<file path="src/rtl/mms_esp_regfile_arbiter_if.sv">
// rtl/mms_esp_regfile_arbiter_if.sv - four-phase register file access port (one per requesting side)
//
// Purpose: groups one side's request/acknowledge handshake with its address and data.
// Signals:
//   REQ    requester -> arbiter  access request, held until ACK
//   WR     requester -> arbiter  1 = write, 0 = read
//   ADR    requester -> arbiter  register index
//   WDATA  requester -> arbiter  write data
//   RDATA  arbiter -> requester  read data, valid while ACK = 1
//   ACK    arbiter -> requester  access complete
// Modports: master = requesting side, slave = arbiter.
interface mms_esp_regfile_arbiter_if #(
  parameter int ADR_W = 4,
  parameter int DAT_W = 8
) ();
  logic             REQ;
  logic             WR;
  logic [ADR_W-1:0] ADR;
  logic [DAT_W-1:0] WDATA;
  logic [DAT_W-1:0] RDATA;
  logic             ACK;

  modport master (output REQ, output WR, output ADR, output WDATA,
                  input  RDATA, input ACK);
  modport slave  (input  REQ, input  WR, input  ADR, input  WDATA,
                  output RDATA, output ACK);
endinterface

</file>
<file path="src/rtl/mms_esp_regfile_arbiter.sv">
// rtl/mms_esp_regfile_arbiter.sv - MMS16/ESP arbiter for the shared 16-byte register file
//
// Purpose: serialises four-phase requests from the MMS I/O window and the ESP link onto a
// single-port register file, produces MMS XACK timing and keeps two cross-side doorbells.
// Ports:
//   MMS_BCLK  clock, all state on the rising edge
//   RESET     asynchronous active-high reset
//   mms, esp  requester ports (REQ/WR/ADR/WDATA in, RDATA/ACK out)
//   RF_EN/RF_WE/RF_ADR/RF_WDATA  register file strobe, write enable, address, write data
//   RF_RDATA  register file read data, one cycle after RF_EN
//   MMS_IRQ   doorbell to MMS (raised by an ESP write to DB_TO_MMS)
//   ESP_IRQ   doorbell to ESP (raised by an MMS write to DB_TO_ESP)
//   OWNER     debug: 00 idle, 01 MMS, 10 ESP
module mms_esp_regfile_arbiter #(
  parameter int               ADR_W      = 4,
  parameter int               DAT_W      = 8,
  parameter int               XACK_DELAY = 2,
  parameter logic [ADR_W-1:0] DB_TO_ESP  = '1,
  parameter logic [ADR_W-1:0] DB_TO_MMS  = {{(ADR_W-1){1'b1}}, 1'b0}
) (
  input  logic                     MMS_BCLK,
  input  logic                     RESET,
  mms_esp_regfile_arbiter_if.slave mms,
  mms_esp_regfile_arbiter_if.slave esp,
  output logic                     RF_EN,
  output logic                     RF_WE,
  output logic [ADR_W-1:0]         RF_ADR,
  output logic [DAT_W-1:0]         RF_WDATA,
  input  logic [DAT_W-1:0]         RF_RDATA,
  output logic                     MMS_IRQ,
  output logic                     ESP_IRQ,
  output logic [1:0]               OWNER
);

  typedef enum logic [2:0] {S_IDLE, S_GRANT, S_CAPTURE, S_WAIT, S_ACK} state_t;

  // WAIT holds for XACK_DELAY cycles: load delay-1 and leave when the counter reads zero.
  localparam logic [2:0] DLY_M1 = (XACK_DELAY > 0) ? 3'(XACK_DELAY - 1) : 3'd0;

  state_t             state_q, state_d;
  logic               owner_esp_q, owner_esp_d;   // 0 = MMS owns, 1 = ESP owns
  logic               last_esp_q, last_esp_d;     // side served last, loses the next tie
  logic               wr_q, wr_d;
  logic [ADR_W-1:0]   adr_q, adr_d;
  logic [DAT_W-1:0]   wdata_q, wdata_d;
  logic [2:0]         cnt_q, cnt_d;
  logic               ack_q, ack_d;
  logic [DAT_W-1:0]   mms_rdata_q, mms_rdata_d;
  logic [DAT_W-1:0]   esp_rdata_q, esp_rdata_d;
  logic               mms_irq_q, mms_irq_d;
  logic               esp_irq_q, esp_irq_d;
  logic               pick_esp;
  logic               owner_req;

  always_ff @(posedge MMS_BCLK or posedge RESET) begin
    if (RESET) begin
      state_q     <= S_IDLE;
      owner_esp_q <= 1'b0;
      last_esp_q  <= 1'b1;
      wr_q        <= 1'b0;
      adr_q       <= '0;
      wdata_q     <= '0;
      cnt_q       <= 3'd0;
      ack_q       <= 1'b0;
      mms_rdata_q <= '0;
      esp_rdata_q <= '0;
      mms_irq_q   <= 1'b0;
      esp_irq_q   <= 1'b0;
    end else begin
      state_q     <= state_d;
      owner_esp_q <= owner_esp_d;
      last_esp_q  <= last_esp_d;
      wr_q        <= wr_d;
      adr_q       <= adr_d;
      wdata_q     <= wdata_d;
      cnt_q       <= cnt_d;
      ack_q       <= ack_d;
      mms_rdata_q <= mms_rdata_d;
      esp_rdata_q <= esp_rdata_d;
      mms_irq_q   <= mms_irq_d;
      esp_irq_q   <= esp_irq_d;
    end
  end

  always_comb begin
    state_d     = state_q;
    owner_esp_d = owner_esp_q;
    last_esp_d  = last_esp_q;
    wr_d        = wr_q;
    adr_d       = adr_q;
    wdata_d     = wdata_q;
    cnt_d       = cnt_q;
    ack_d       = ack_q;
    mms_rdata_d = mms_rdata_q;
    esp_rdata_d = esp_rdata_q;
    mms_irq_d   = mms_irq_q;
    esp_irq_d   = esp_irq_q;
    pick_esp    = 1'b0;
    owner_req   = owner_esp_q ? esp.REQ : mms.REQ;

    unique case (state_q)
      S_IDLE: begin
        if (mms.REQ || esp.REQ) begin
          // On a tie the side that was not served last wins.
          pick_esp    = esp.REQ && (!mms.REQ || !last_esp_q);
          owner_esp_d = pick_esp;
          wr_d        = pick_esp ? esp.WR    : mms.WR;
          adr_d       = pick_esp ? esp.ADR   : mms.ADR;
          wdata_d     = pick_esp ? esp.WDATA : mms.WDATA;
          state_d     = S_GRANT;
        end
      end
      S_GRANT: begin
        if (!owner_esp_q &&  wr_q && adr_q == DB_TO_ESP) esp_irq_d = 1'b1;
        if ( owner_esp_q && !wr_q && adr_q == DB_TO_ESP) esp_irq_d = 1'b0;
        if ( owner_esp_q &&  wr_q && adr_q == DB_TO_MMS) mms_irq_d = 1'b1;
        if (!owner_esp_q && !wr_q && adr_q == DB_TO_MMS) mms_irq_d = 1'b0;
        state_d = S_CAPTURE;
      end
      S_CAPTURE: begin
        if (!wr_q) begin
          if (owner_esp_q) esp_rdata_d = RF_RDATA;
          else             mms_rdata_d = RF_RDATA;
        end
        if (!owner_esp_q && XACK_DELAY > 0) begin
          cnt_d   = DLY_M1;
          state_d = S_WAIT;
        end else begin
          state_d = S_ACK;
        end
      end
      S_WAIT: begin
        if (cnt_q == 3'd0) state_d = S_ACK;
        else               cnt_d   = cnt_q - 3'd1;
      end
      S_ACK: begin
        // ACK is registered: it rises one edge after entering ACK and is held until the
        // owner's REQ is seen low while ACK is up, so an early-dropped REQ still gets
        // exactly one ACK cycle.
        if (ack_q && !owner_req) begin
          ack_d      = 1'b0;
          last_esp_d = owner_esp_q;
          state_d    = S_IDLE;
        end else begin
          ack_d = 1'b1;
        end
      end
      default: state_d = S_IDLE;
    endcase
  end

  assign RF_EN     = (state_q == S_GRANT);
  assign RF_WE     = RF_EN && wr_q;
  assign RF_ADR    = adr_q;
  assign RF_WDATA  = wdata_q;
  assign mms.ACK   = ack_q && !owner_esp_q;
  assign esp.ACK   = ack_q &&  owner_esp_q;
  assign mms.RDATA = mms_rdata_q;
  assign esp.RDATA = esp_rdata_q;
  assign MMS_IRQ   = mms_irq_q;
  assign ESP_IRQ   = esp_irq_q;
  assign OWNER     = (state_q == S_IDLE) ? 2'b00 : (owner_esp_q ? 2'b10 : 2'b01);

endmodule

</file>
<file path="src/flat_wrapper.sv">
// flat-port wrapper written by rule: the top's interface ports become plain ports
module mms_esp_regfile_arbiter_flat 
#(
  parameter int               ADR_W      = 4,
  parameter int               DAT_W      = 8,
  parameter int               XACK_DELAY = 2,
  parameter logic [ADR_W-1:0] DB_TO_ESP  = '1,
  parameter logic [ADR_W-1:0] DB_TO_MMS  = {{(ADR_W-1){1'b1}}, 1'b0}
)
  (MMS_BCLK, RESET, RF_EN, RF_WE, RF_ADR, RF_WDATA, RF_RDATA, MMS_IRQ, ESP_IRQ, OWNER, mms_REQ, mms_WR, mms_ADR, mms_WDATA, mms_RDATA, mms_ACK, esp_REQ, esp_WR, esp_ADR, esp_WDATA, esp_RDATA, esp_ACK);
  mms_esp_regfile_arbiter_if #(.ADR_W(ADR_W), .DAT_W(DAT_W)) mms_i ();
  mms_esp_regfile_arbiter_if #(.ADR_W(ADR_W), .DAT_W(DAT_W)) esp_i ();
  input  logic MMS_BCLK;
  input  logic RESET;
  output logic RF_EN;
  output logic RF_WE;
  output logic [ADR_W-1:0] RF_ADR;
  output logic [DAT_W-1:0] RF_WDATA;
  input  logic [DAT_W-1:0] RF_RDATA;
  output logic MMS_IRQ;
  output logic ESP_IRQ;
  output logic [1:0] OWNER;
  input wire logic [$bits(mms_i.REQ)-1:0] mms_REQ;
  input wire logic [$bits(mms_i.WR)-1:0] mms_WR;
  input wire logic [$bits(mms_i.ADR)-1:0] mms_ADR;
  input wire logic [$bits(mms_i.WDATA)-1:0] mms_WDATA;
  output wire logic [$bits(mms_i.RDATA)-1:0] mms_RDATA;
  output wire logic [$bits(mms_i.ACK)-1:0] mms_ACK;
  input wire logic [$bits(esp_i.REQ)-1:0] esp_REQ;
  input wire logic [$bits(esp_i.WR)-1:0] esp_WR;
  input wire logic [$bits(esp_i.ADR)-1:0] esp_ADR;
  input wire logic [$bits(esp_i.WDATA)-1:0] esp_WDATA;
  output wire logic [$bits(esp_i.RDATA)-1:0] esp_RDATA;
  output wire logic [$bits(esp_i.ACK)-1:0] esp_ACK;
  assign mms_i.REQ = mms_REQ;
  assign mms_i.WR = mms_WR;
  assign mms_i.ADR = mms_ADR;
  assign mms_i.WDATA = mms_WDATA;
  assign mms_RDATA = mms_i.RDATA;
  assign mms_ACK = mms_i.ACK;
  assign esp_i.REQ = esp_REQ;
  assign esp_i.WR = esp_WR;
  assign esp_i.ADR = esp_ADR;
  assign esp_i.WDATA = esp_WDATA;
  assign esp_RDATA = esp_i.RDATA;
  assign esp_ACK = esp_i.ACK;
  mms_esp_regfile_arbiter #(.ADR_W(ADR_W), .DAT_W(DAT_W), .XACK_DELAY(XACK_DELAY), .DB_TO_ESP(DB_TO_ESP), .DB_TO_MMS(DB_TO_MMS)) u_core (.MMS_BCLK(MMS_BCLK), .RESET(RESET), .mms(mms_i), .esp(esp_i), .RF_EN(RF_EN), .RF_WE(RF_WE), .RF_ADR(RF_ADR), .RF_WDATA(RF_WDATA), .RF_RDATA(RF_RDATA), .MMS_IRQ(MMS_IRQ), .ESP_IRQ(ESP_IRQ), .OWNER(OWNER));
endmodule
</file>
<file path="config.mk">
export PLATFORM = asap7
export DESIGN_NAME = mms_esp_regfile_arbiter_flat
export DESIGN_NICKNAME = d
export VERILOG_FILES = /design/src/rtl/mms_esp_regfile_arbiter_if.sv /design/src/rtl/mms_esp_regfile_arbiter.sv /design/src/flat_wrapper.sv
export SDC_FILE = /design/constraint.sdc
export NUM_CORES = 1
export LEC_CHECK = 0
export BUFFER_PORTS_ARGS = -buffer_cell BUFx2_ASAP7_75t_R
export CAP_MARGIN = 10
export CORE_MARGIN = 3
export CORE_UTILIZATION = 25
export CORNER = TC
export DETAILED_ROUTE_END_ITERATION = 16
export SYNTH_ARGS = -nofsm -noshare
export SYNTH_HDL_FRONTEND = slang
export SYNTH_SLANG_ARGS = --single-unit
</file>
<file path="constraint.sdc">
# times in ps, capacitances in fF
create_clock -name MMS_BCLK -period 230 [get_ports MMS_BCLK]
set_input_delay 46 -clock MMS_BCLK [delete_from_list [all_inputs] [get_ports MMS_BCLK]]
set_output_delay 46 -clock MMS_BCLK [all_outputs]
set_load 1 [all_outputs]
</file>
==> flow_summary.ini, run 1 <==
[synth]
synth-main-ff-cell = DFFASRHQNx1
synth_warnings = 1
synth_most_common_cell = INVx1
synth_commonest_cells = 42 x INVx1, 40 x DFFASRHQNx1, 20 x NAND2x1, 20 x OA21x2
yosys.area.top_type = DFFASRHQNx1
synth.distinct_cells = 27
synth_area_sq_um = 32.6
seq_area_frac_synth_pct = 46.5
synth.avg_cell_area_sq_um = 0.149
synth_top_area_share_pct = 46.5
syn_inst = 219
synthArstFlopShare_pct = 100
ys_ff_latch = 40
synth_area_leaders = DFFASRHQNx1 47%, AOI211x1 8.1%, OA21x2 6.3%

[global_routing]
grt_use_total_pct = 3.46
grt_pass1_vias = 2354
grt_remaining_overflow = 0
grt_pass1_wl_um = 1310
grt_max_degree = 29

[setup_path]
cp_slowest_stage_delay_ps = 73
crit_family = flip-flops
cp-startpoint = u_core.state_q[0]$_DFFE_PP0P_
worst-path-max-fanout = 4
start_kind = flip-flop
slowest_stage = DFFASRHQNx1
cp_data_required_time_ps = 184
worst-setup-path-type = reg -> out
cp.arrival_ps = 216
crit_path_end_kind = primary output
path_buf_inv = 2
r2r_cells = 7
regToRegSetupSlack_ps = -15
worstReg2RegEnd = u_core.RF_ADR[1]$_DFFE_PP0P_
path_cells = INVx1 > AND3x1 > AND2x2 > BUFx3
worst_r2r_startpoint = u_core.state_q[0]$_DFFE_PP0P_

[drt]
drc = 0
wirelength_m2_um = 329
wl_um = 877
wl_m3_um = 344
vias = 2467
highest_layer = M5
m4WireLength_um = 170
avgRoutedWirePerCell_um = 1.99
drt.antenna.violating_nets = 0
routed_via_density = 5.59
first_pass_iters = 3
drt-initial-drc-count = 27

[timing]
maxSlewHeadroom_pct = 76.7
setup_viol = 34
fmaxAchievable_ghz = 3.81
maxSlewViolCount = 0
fin_setup_tns_ps = -351
finalCritPeriodShare_pct = 114
hold_viol = 0
fin_worst_skew_ps = 3.42
holdWs_ps = 9.28
period_minus_slack_ps = 262
rsz0062_at_grt = yes
max_slew.worst_pin.slew_ps = 74.5
layout_setup_ws_ps = -32.4

[placed_design]
numPortBuffers = 73
dp.cells = 416
place_congestion = 0.523
hpwlAfterDp_um = 686

[clock_network]
clk_path_buf_depth = 2
cts_tree = built
clkTransAtPathRegs_ps = 23
clock-sinks = 40
clk_latency_ps = 56
cts-buffers-inserted = 5
cts-htree-levels = 2
cts-root-buf = BUFx4

[floorplan]
die_y_um = 17.4
die_area_sq_um = 303
rows = 41
start_util_pct = 26.0
die_x_um = 17.4
ioPinCount = 74
core_area_sq_um = 126

[status]
violations = negative setup slack
run_status = finished with violations

[flow_run]
maxCapViolCount = 0

[layout]
postLayoutCoreUtil_pct = 35.9
nets = 396
drive_gt1_share_pct = 45.4
stdcell_count = 441
area_delta_synth_final_pct = 38.3
n_antenna_cell = 0

[hold_path]
hold_path_class = in -> async

[power]
p_leak_nw = 31.1
power_per_cell_area_nw_per_um2 = 27800
peakVddDrop_v = 0.00430
-- worst max path at each step --
stage	end	slack, ps	depth (start not counted)
6_report	RF_WE	-32	4
5_1_grt	RF_WE	-42	4
4_1_cts	RF_WE	-37	4
3_5_place_dp	u_core.owner_esp_q$_DFFE_PP0P_	7	5
3_3_place_gp	u_core.owner_esp_q$_DFFE_PP0P_	9	5
2_1_floorplan	u_core.mms.RDATA[1]$_DFFE_PP0P_	0.3	6
-- metrics by stage --
step | total power (W) | instance area [sq um] | setup slack, ps
3_5_place_dp | 0.00103 | 41.9 | 7.05
5_1_grt | 0.00132 | 45.1 | -42.2
3_3_place_gp | 0.00103 | 41.9 | 9.31
6_report | 0.00125 | 45.1 | -32.4
4_1_cts | 0.00121 | 43.8 | -37.3
2_1_floorplan | 0.000861 | 34.3 | 0.340
-- power by group --
| group | internal [W] | switching (W) |
|---|---|---|
| combinational | 0.000382 | 0.000322 |
| clock | 0.0000624 | 0.0000656 |
| sequential | 0.000345 | 0.0000749 |
-- timing repair --
action,in CTS,in global routing
endpoints found under the hold margin,4,0
resized for setup,10,16
gates cloned,0,2
setup buffers,8,6
endpoints found under the setup margin,6,44
pin swaps,5,9
hold buffers,1,0
-- logic make-up after synthesis --
family | synth area share [%]
AOI/OAI and AO/OA | 27.5
buffers and inverters | 11.8
and+or+nand+nor | 14.0
DFF | 46.5
other | 0.134
-- tightest hold or removal path, stage by stage --
cell and delay [ps]:
BUFx2 15, BUFx2 17, INVx1 21
-- sequential cells by signal (all words and copies together) (netlist names) --
register / cells
u_core.ESP_IRQ: 1
u_core.MMS_IRQ: 1
u_core.RF_ADR: 4
u_core.RF_WDATA: 8
u_core.ack_q: 1
u_core.cnt_q: 3
u_core.esp.RDATA: 8
u_core.last_esp_q: 1
u_core.mms.RDATA: 8
u_core.owner_esp_q: 1
u_core.state_q: 3
u_core.wr_q: 1
-- layer usage --
layer	global-route usage (%)	vias to the layer above
M3	5.63	144
M6	0	0
M5	0.966	0
M2	7.18	1331
M4	3.44	26
M7	0	-
M1	-	966
-- cells in the final DEF (no fill, tap or decap), types with 14 or more instances in the layout --
cell type	netlist	layout
AOI211x1	15	15
BUFx2	4	70
INVx1	42	42
NAND2x1	20	20
DFFASRHQNx1	40	40
OA21x2	20	20
TIEHIx1	1	40
BUFx3	3	27
OA211x2	15	15
AOI21x1	14	14
-- layout make-up --
class | instances | area, sq um
clock buffers | 8 | 0.831
flip-flops and latches | 40 | 15.2
well taps | 82 | 2.39
inverters | 42 | 1.84
multi-input cells | 121 | 13.9
tie cells | 40 | 1.75
repair buffers | 108 | 9.24
fillers | 631 | 80.5
No activity file was read; power rests on OpenSTA's default activity.
==> run 2, diff against run 1 <==
--- a/config.mk
+++ b/config.mk
@@ -11,6 +11,7 @@
 export CORE_UTILIZATION = 25
 export CORNER = TC
 export DETAILED_ROUTE_END_ITERATION = 16
+export SKIP_CTS_REPAIR_TIMING = 1
 export SYNTH_ARGS = -nofsm -noshare
 export SYNTH_HDL_FRONTEND = slang
 export SYNTH_SLANG_ARGS = --single-unit
==> run 2 against run 1 <==
Against the previous run:
- the run still ends with negative setup slack unresolved
- via count is 1.3% lower
- die area is the same
- sequential share of layout area is 0.68 points higher
- maximum frequency down 2.9%
- utilization is 0.71 points lower
- power shrank 3.6%
- sequential power about the same
- worst setup slack got worse by 8.0 ps
- highest routed layer unchanged
- critical path type unchanged
- largest cell class unchanged
- combinational power down 6.5%
- clock power is essentially flat
- final cell count fell by 1.1%
==> flow_summary.ini, run 2 (synthesis results as in run 1) <==
[timing]
hold_viol = 0
fmaxAchievable_ghz = 3.70
layout_setup_ws_ps = -40.3
fin_worst_skew_ps = 3.15
maxSlewHeadroom_pct = 77.0
period_minus_slack_ps = 270
finalCritPeriodShare_pct = 118
rsz0062_at_grt = yes
max_slew.worst_pin.slew_ps = 73.6
maxSlewViolCount = 0
holdWs_ps = 9.45
setup_viol = 21

[placed_design]
hpwlAfterDp_um = 686
place_congestion = 0.523
dpl_cell_area_sq_um = 41.9
numPortBuffers = 73

[layout]
postLayoutCoreUtil_pct = 35.2
design_area_sq_um = 44.2
mostFrequentLayoutCells = 72 x BUFx2, 42 x INVx1, 40 x DFFASRHQNx1, 40 x TIEHIx1, 23 x BUFx3
drive_gt1_share_pct = 43.8
area_delta_synth_final_pct = 35.6
final_common_cell = BUFx2
n_antenna_cell = 0
nets = 391

[drt]
m4WireLength_um = 173
wirelength_m2_um = 321
vias = 2435
drt.antenna.violating_nets = 0
first_pass_iters = 4
wl_um = 863
routed_via_density = 5.58
drt-initial-drc-count = 24
avgRoutedWirePerCell_um = 1.98
wl_m3_um = 337
drc = 0

[global_routing]
grt_use_total_pct = 3.41
grt_pass1_vias = 2309
grt_remaining_overflow = 0
grt_pass1_wl_um = 1290
grt_max_degree = 29

[clock_network]
clk_latency_ps = 56
clkTransAtPathRegs_ps = 24
cts-root-buf = BUFx4
cts-htree-levels = 2
cts-buffers-inserted = 5
clock-sinks = 40
cts_tree = built
clk_path_buf_depth = 2

[setup_path]
start_kind = flip-flop
cp_slowest_stage_delay_ps = 78
cp_data_required_time_ps = 184
path_cells = INVx1 > AND3x1 > AND2x2 > BUFx3
slowest_stage = DFFASRHQNx1
cp.arrival_ps = 224
crit_path_end_kind = primary output
worst-setup-path-type = reg -> out
worst-path-max-fanout = 4

[hold_path]
hold_path_class = in -> async

[power]
power_per_cell_area_nw_per_um2 = 27300
p_leak_nw = 30.0
peakVddDrop_v = 0.00428

[status]
violations = negative setup slack
run_status = finished with violations

[floorplan]
die_x_um = 17.4
ioPinCount = 74
core_area_sq_um = 126
start_util_pct = 26.0
die_y_um = 17.4
die_area_sq_um = 303
rows = 41

[flow_run]
maxCapViolCount = 0
run 2: final cells by class:
type                    count  area (sq um)
flip-flops and latches     40          15.2
tie cells                  40          1.75
well taps                  82          2.39
inverters                  42          1.84
clock buffers               8         0.831
fillers                   624          81.3
multi-input cells         121          13.6
repair buffers            103          8.63
run 2: final timing paths:
| kind | endpoint | startpoint | slack (ps) | depth (start not counted) |
|---|---|---|---|---|
| worst min register to register | u_core.RF_WDATA[2]$_DFFE_PP0P_ | u_core.RF_WDATA[2]$_DFFE_PP0P_ | 58 | 1 |
| worst min-delay path | u_core.RF_WDATA[7]$_DFFE_PP0P_ | RESET | 9 | 3 |
| worst max-delay path | RF_WE | u_core.state_q[0]$_DFFE_PP0P_ | -40 | 4 |
| min in group MMS_BCLK | u_core.RF_WDATA[2]$_DFFE_PP0P_ | mms_WDATA[2] | 12 | 3 |
| worst max register to register | u_core.mms.RDATA[4]$_DFFE_PP0P_ | u_core.state_q[2]$_DFFE_PP0P_ | -5 | 6 |
| max in group asynchronous | u_core.mms.RDATA[0]$_DFFE_PP0P_ | RESET | 144 | 4 |
run 2: through the flow:
step	total power [W]	std cells	setup WS, ps	TNS [ps]
3_5_place_dp	0.00103	416	7.05	0
2_1_floorplan	0.000861	258	0.340	0
4_1_cts	0.00116	424	-55.1	-226
3_3_place_gp	0.00103	416	9.31	0
5_1_grt	0.00127	436	-49.4	-374
6_report	0.00121	436	-40.3	-210
run 2: critical path, delay by kind of cell (launching register included):
family / cells / cell delay [ps]
simple gates: 2 / 51
buf+inv: 2 / 38
flops: 1 / 78
run 2: layer usage:
layer	share of wire (%)	GRT usage (%)
M6	0	0
M2	37	7.04
M5	3.7	0.966
M4	20	3.49
M7	0	0
M3	39	5.50
run 2: where the power goes:
| group | internal, W | switching, W |
|---|---|---|
| Sequential | 0.000345 | 0.0000764 |
| Clock | 0.0000624 | 0.0000652 |
| Combinational | 0.000352 | 0.000305 |
==> run 3, diff against run 2 <==
==> constraint.sdc (replaced) <==
# times in ps, capacitances in fF
create_clock -name MMS_BCLK -period 230 [get_ports MMS_BCLK]
set_input_delay 11.5 -clock MMS_BCLK [delete_from_list [all_inputs] [get_ports MMS_BCLK]]
set_output_delay 11.5 -clock MMS_BCLK [all_outputs]
set_load 1 [all_outputs]
==> run 3 against run 2 <==
Against the previous run:
- the run still ends with negative setup slack unresolved
- clock-buffer cell count is the same
- die area is the same
- non-clock buffer count grew 37
- register-to-register slack gained 8 ps
- utilization grew 2.0 points
- critical path type unchanged
- highest routed layer unchanged
==> flow_summary.ini, run 3 (synthesis results as in run 1) <==
[timing]
setup_viol = 3
finalCritPeriodShare_pct = 104
max_slew.worst_pin.slew_ps = 77.1
maxSlewHeadroom_pct = 75.9
fin_setup_tns_ps = -26.7
maxSlewViolCount = 0
rsz0062_at_grt = yes
period_minus_slack_ps = 239
fin_worst_skew_ps = 3.43
hold_viol = 0
fmaxAchievable_ghz = 4.18
layout_setup_ws_ps = -9.44

[power]
p_leak_nw = 31.7
peakVddDrop_v = 0.00456
power_per_cell_area_nw_per_um2 = 25600

[setup_path]
path_cells = BUFx3 > AND3x2 > BUFx3 > NOR2x1 > BUFx2
cp_data_required_time_ps = 219
regToRegSetupSlack_ps = 3
worst-setup-path-type = reg -> out
start_kind = flip-flop
cp.arrival_ps = 228
cp.depth = 5
worstReg2RegEnd = u_core.cnt_q[0]$_DFFE_PP0P_
crit_path_end_kind = primary output
r2r_cells = 5
cpMostUsedCell = BUFx3
slowest_stage = DFFASRHQNx1
worst_r2r_startpoint = u_core.state_q[2]$_DFFE_PP0P_
path_buf_inv = 3
crit_family = buffers and inverters
cp_slowest_stage_delay_ps = 63
worst-path-max-fanout = 3

[drt]
wl_um = 875
routed_via_density = 5.51
drc = 0
vias = 2607
drt.antenna.violating_nets = 0
avgRoutedWirePerCell_um = 1.85
first_pass_iters = 4
drt-initial-drc-count = 82

[floorplan]
start_util_pct = 26.0
die_area_sq_um = 303
die_x_um = 17.4
ioPinCount = 74
rows = 41
core_area_sq_um = 126
die_y_um = 17.4

[global_routing]
busiest_layer = M2
grt_remaining_overflow = 0
grt_pass1_vias = 2307
globalRoutem2Util_pct = 6.46
grt_use_total_pct = 3.37
grt_max_degree = 40
m4_usage_pct = 3.86
grt_pass1_wl_um = 1260
grtUsagem3_pct = 5.48

[clock_network]
clk_path_buf_depth = 2
cts-htree-levels = 2
clkTransAtPathRegs_ps = 24
clock-sinks = 40
cts-buffers-inserted = 5
clk_latency_ps = 56
cts-root-buf = BUFx4
cts_tree = built

[layout]
drive_gt1_share_pct = 49.4
area_delta_synth_final_pct = 43.3
n_antenna_cell = 0
final_common_cell = BUFx2
stdcell_count = 473
mostFrequentLayoutCells = 119 x BUFx2, 42 x INVx1, 40 x DFFASRHQNx1, 40 x TIEHIx1
nets = 428
postLayoutCoreUtil_pct = 37.2

[placed_design]
dp.cells = 416
place_congestion = 0.517
numPortBuffers = 73
hpwlAfterDp_um = 671

[status]
run_status = finished with violations
violations = negative setup slack

[hold_path]
hold_path_class = in -> async

[flow_run]
maxCapViolCount = 0
-- run 3: cell types whose count changed in the layout (fill, tap and decap cells not counted), sizes merged --
| cell | previous run | this run |
|---|---|---|
| BUF | 111 | 148 |
-- run 3: worst register-to-register path: cells and delay by family, from the launching register on --
family | cells | stage delay (ps)
AO/OA/AOI/OAI | 1 | 23
buffers and inverters | 2 | 44
flip-flops | 1 | 74
AND/OR/NAND/NOR | 2 | 71
-- run 3: worst max path at each step --
stage                                                  to  slack, ps                          start
final                                            OWNER[0]         -9  u_core.state_q[1]$_DFFE_PP0P_
after global placement        u_core.cnt_q[0]$_DFFE_PP0P_         11  u_core.state_q[2]$_DFFE_PP0P_
after detailed placement       u_core.MMS_IRQ$_DFFE_PP0P_          5  u_core.state_q[0]$_DFFE_PP0P_
after global routing                             OWNER[0]        -18  u_core.state_q[0]$_DFFE_PP0P_
after CTS                                           RF_WE        -51  u_core.state_q[0]$_DFFE_PP0P_
after floorplan           u_core.mms.RDATA[1]$_DFFE_PP0P_        0.3  u_core.state_q[0]$_DFFE_PP0P_
-- run 3: report_power, final --
group / internal [W] / total, W / switching [W]
Sequential: 0.000345 / 0.000421 / 0.0000758
Combinational: 0.000340 / 0.000645 / 0.000305
Clock: 0.0000624 / 0.000129 / 0.0000666
-- run 3: cell type report --
type	count	area (sq um)
clock buffers	8	0.831
fillers	607	78.8
inverters	42	1.84
multi-input cells	121	13.8
flip-flops and latches	40	15.2
well taps	82	2.39
tie cells	40	1.75
repair buffers	140	10.9
-- run 3: per-layer routing --
layer	routed length [um]	up-vias
M5	35	0
M4	166	31
M3	354	144
M2	318	1402
M6	0	0
M1	-	1030
M7	0	-
-- run 3: stage by stage --
step	cell area [sq um]	setup WS [ps]	hold slack (ps)	power (W)
detailed placement	41.9	5.20	13.7	0.00104
global placement	41.9	10.8	13.5	0.00104
global route	46.7	-17.9	0.508	0.00126
finish	46.7	-9.44	3.33	0.00120
floorplan	34.3	0.340	22.2	0.000861
CTS	42.7	-50.6	-51.6	0.00117
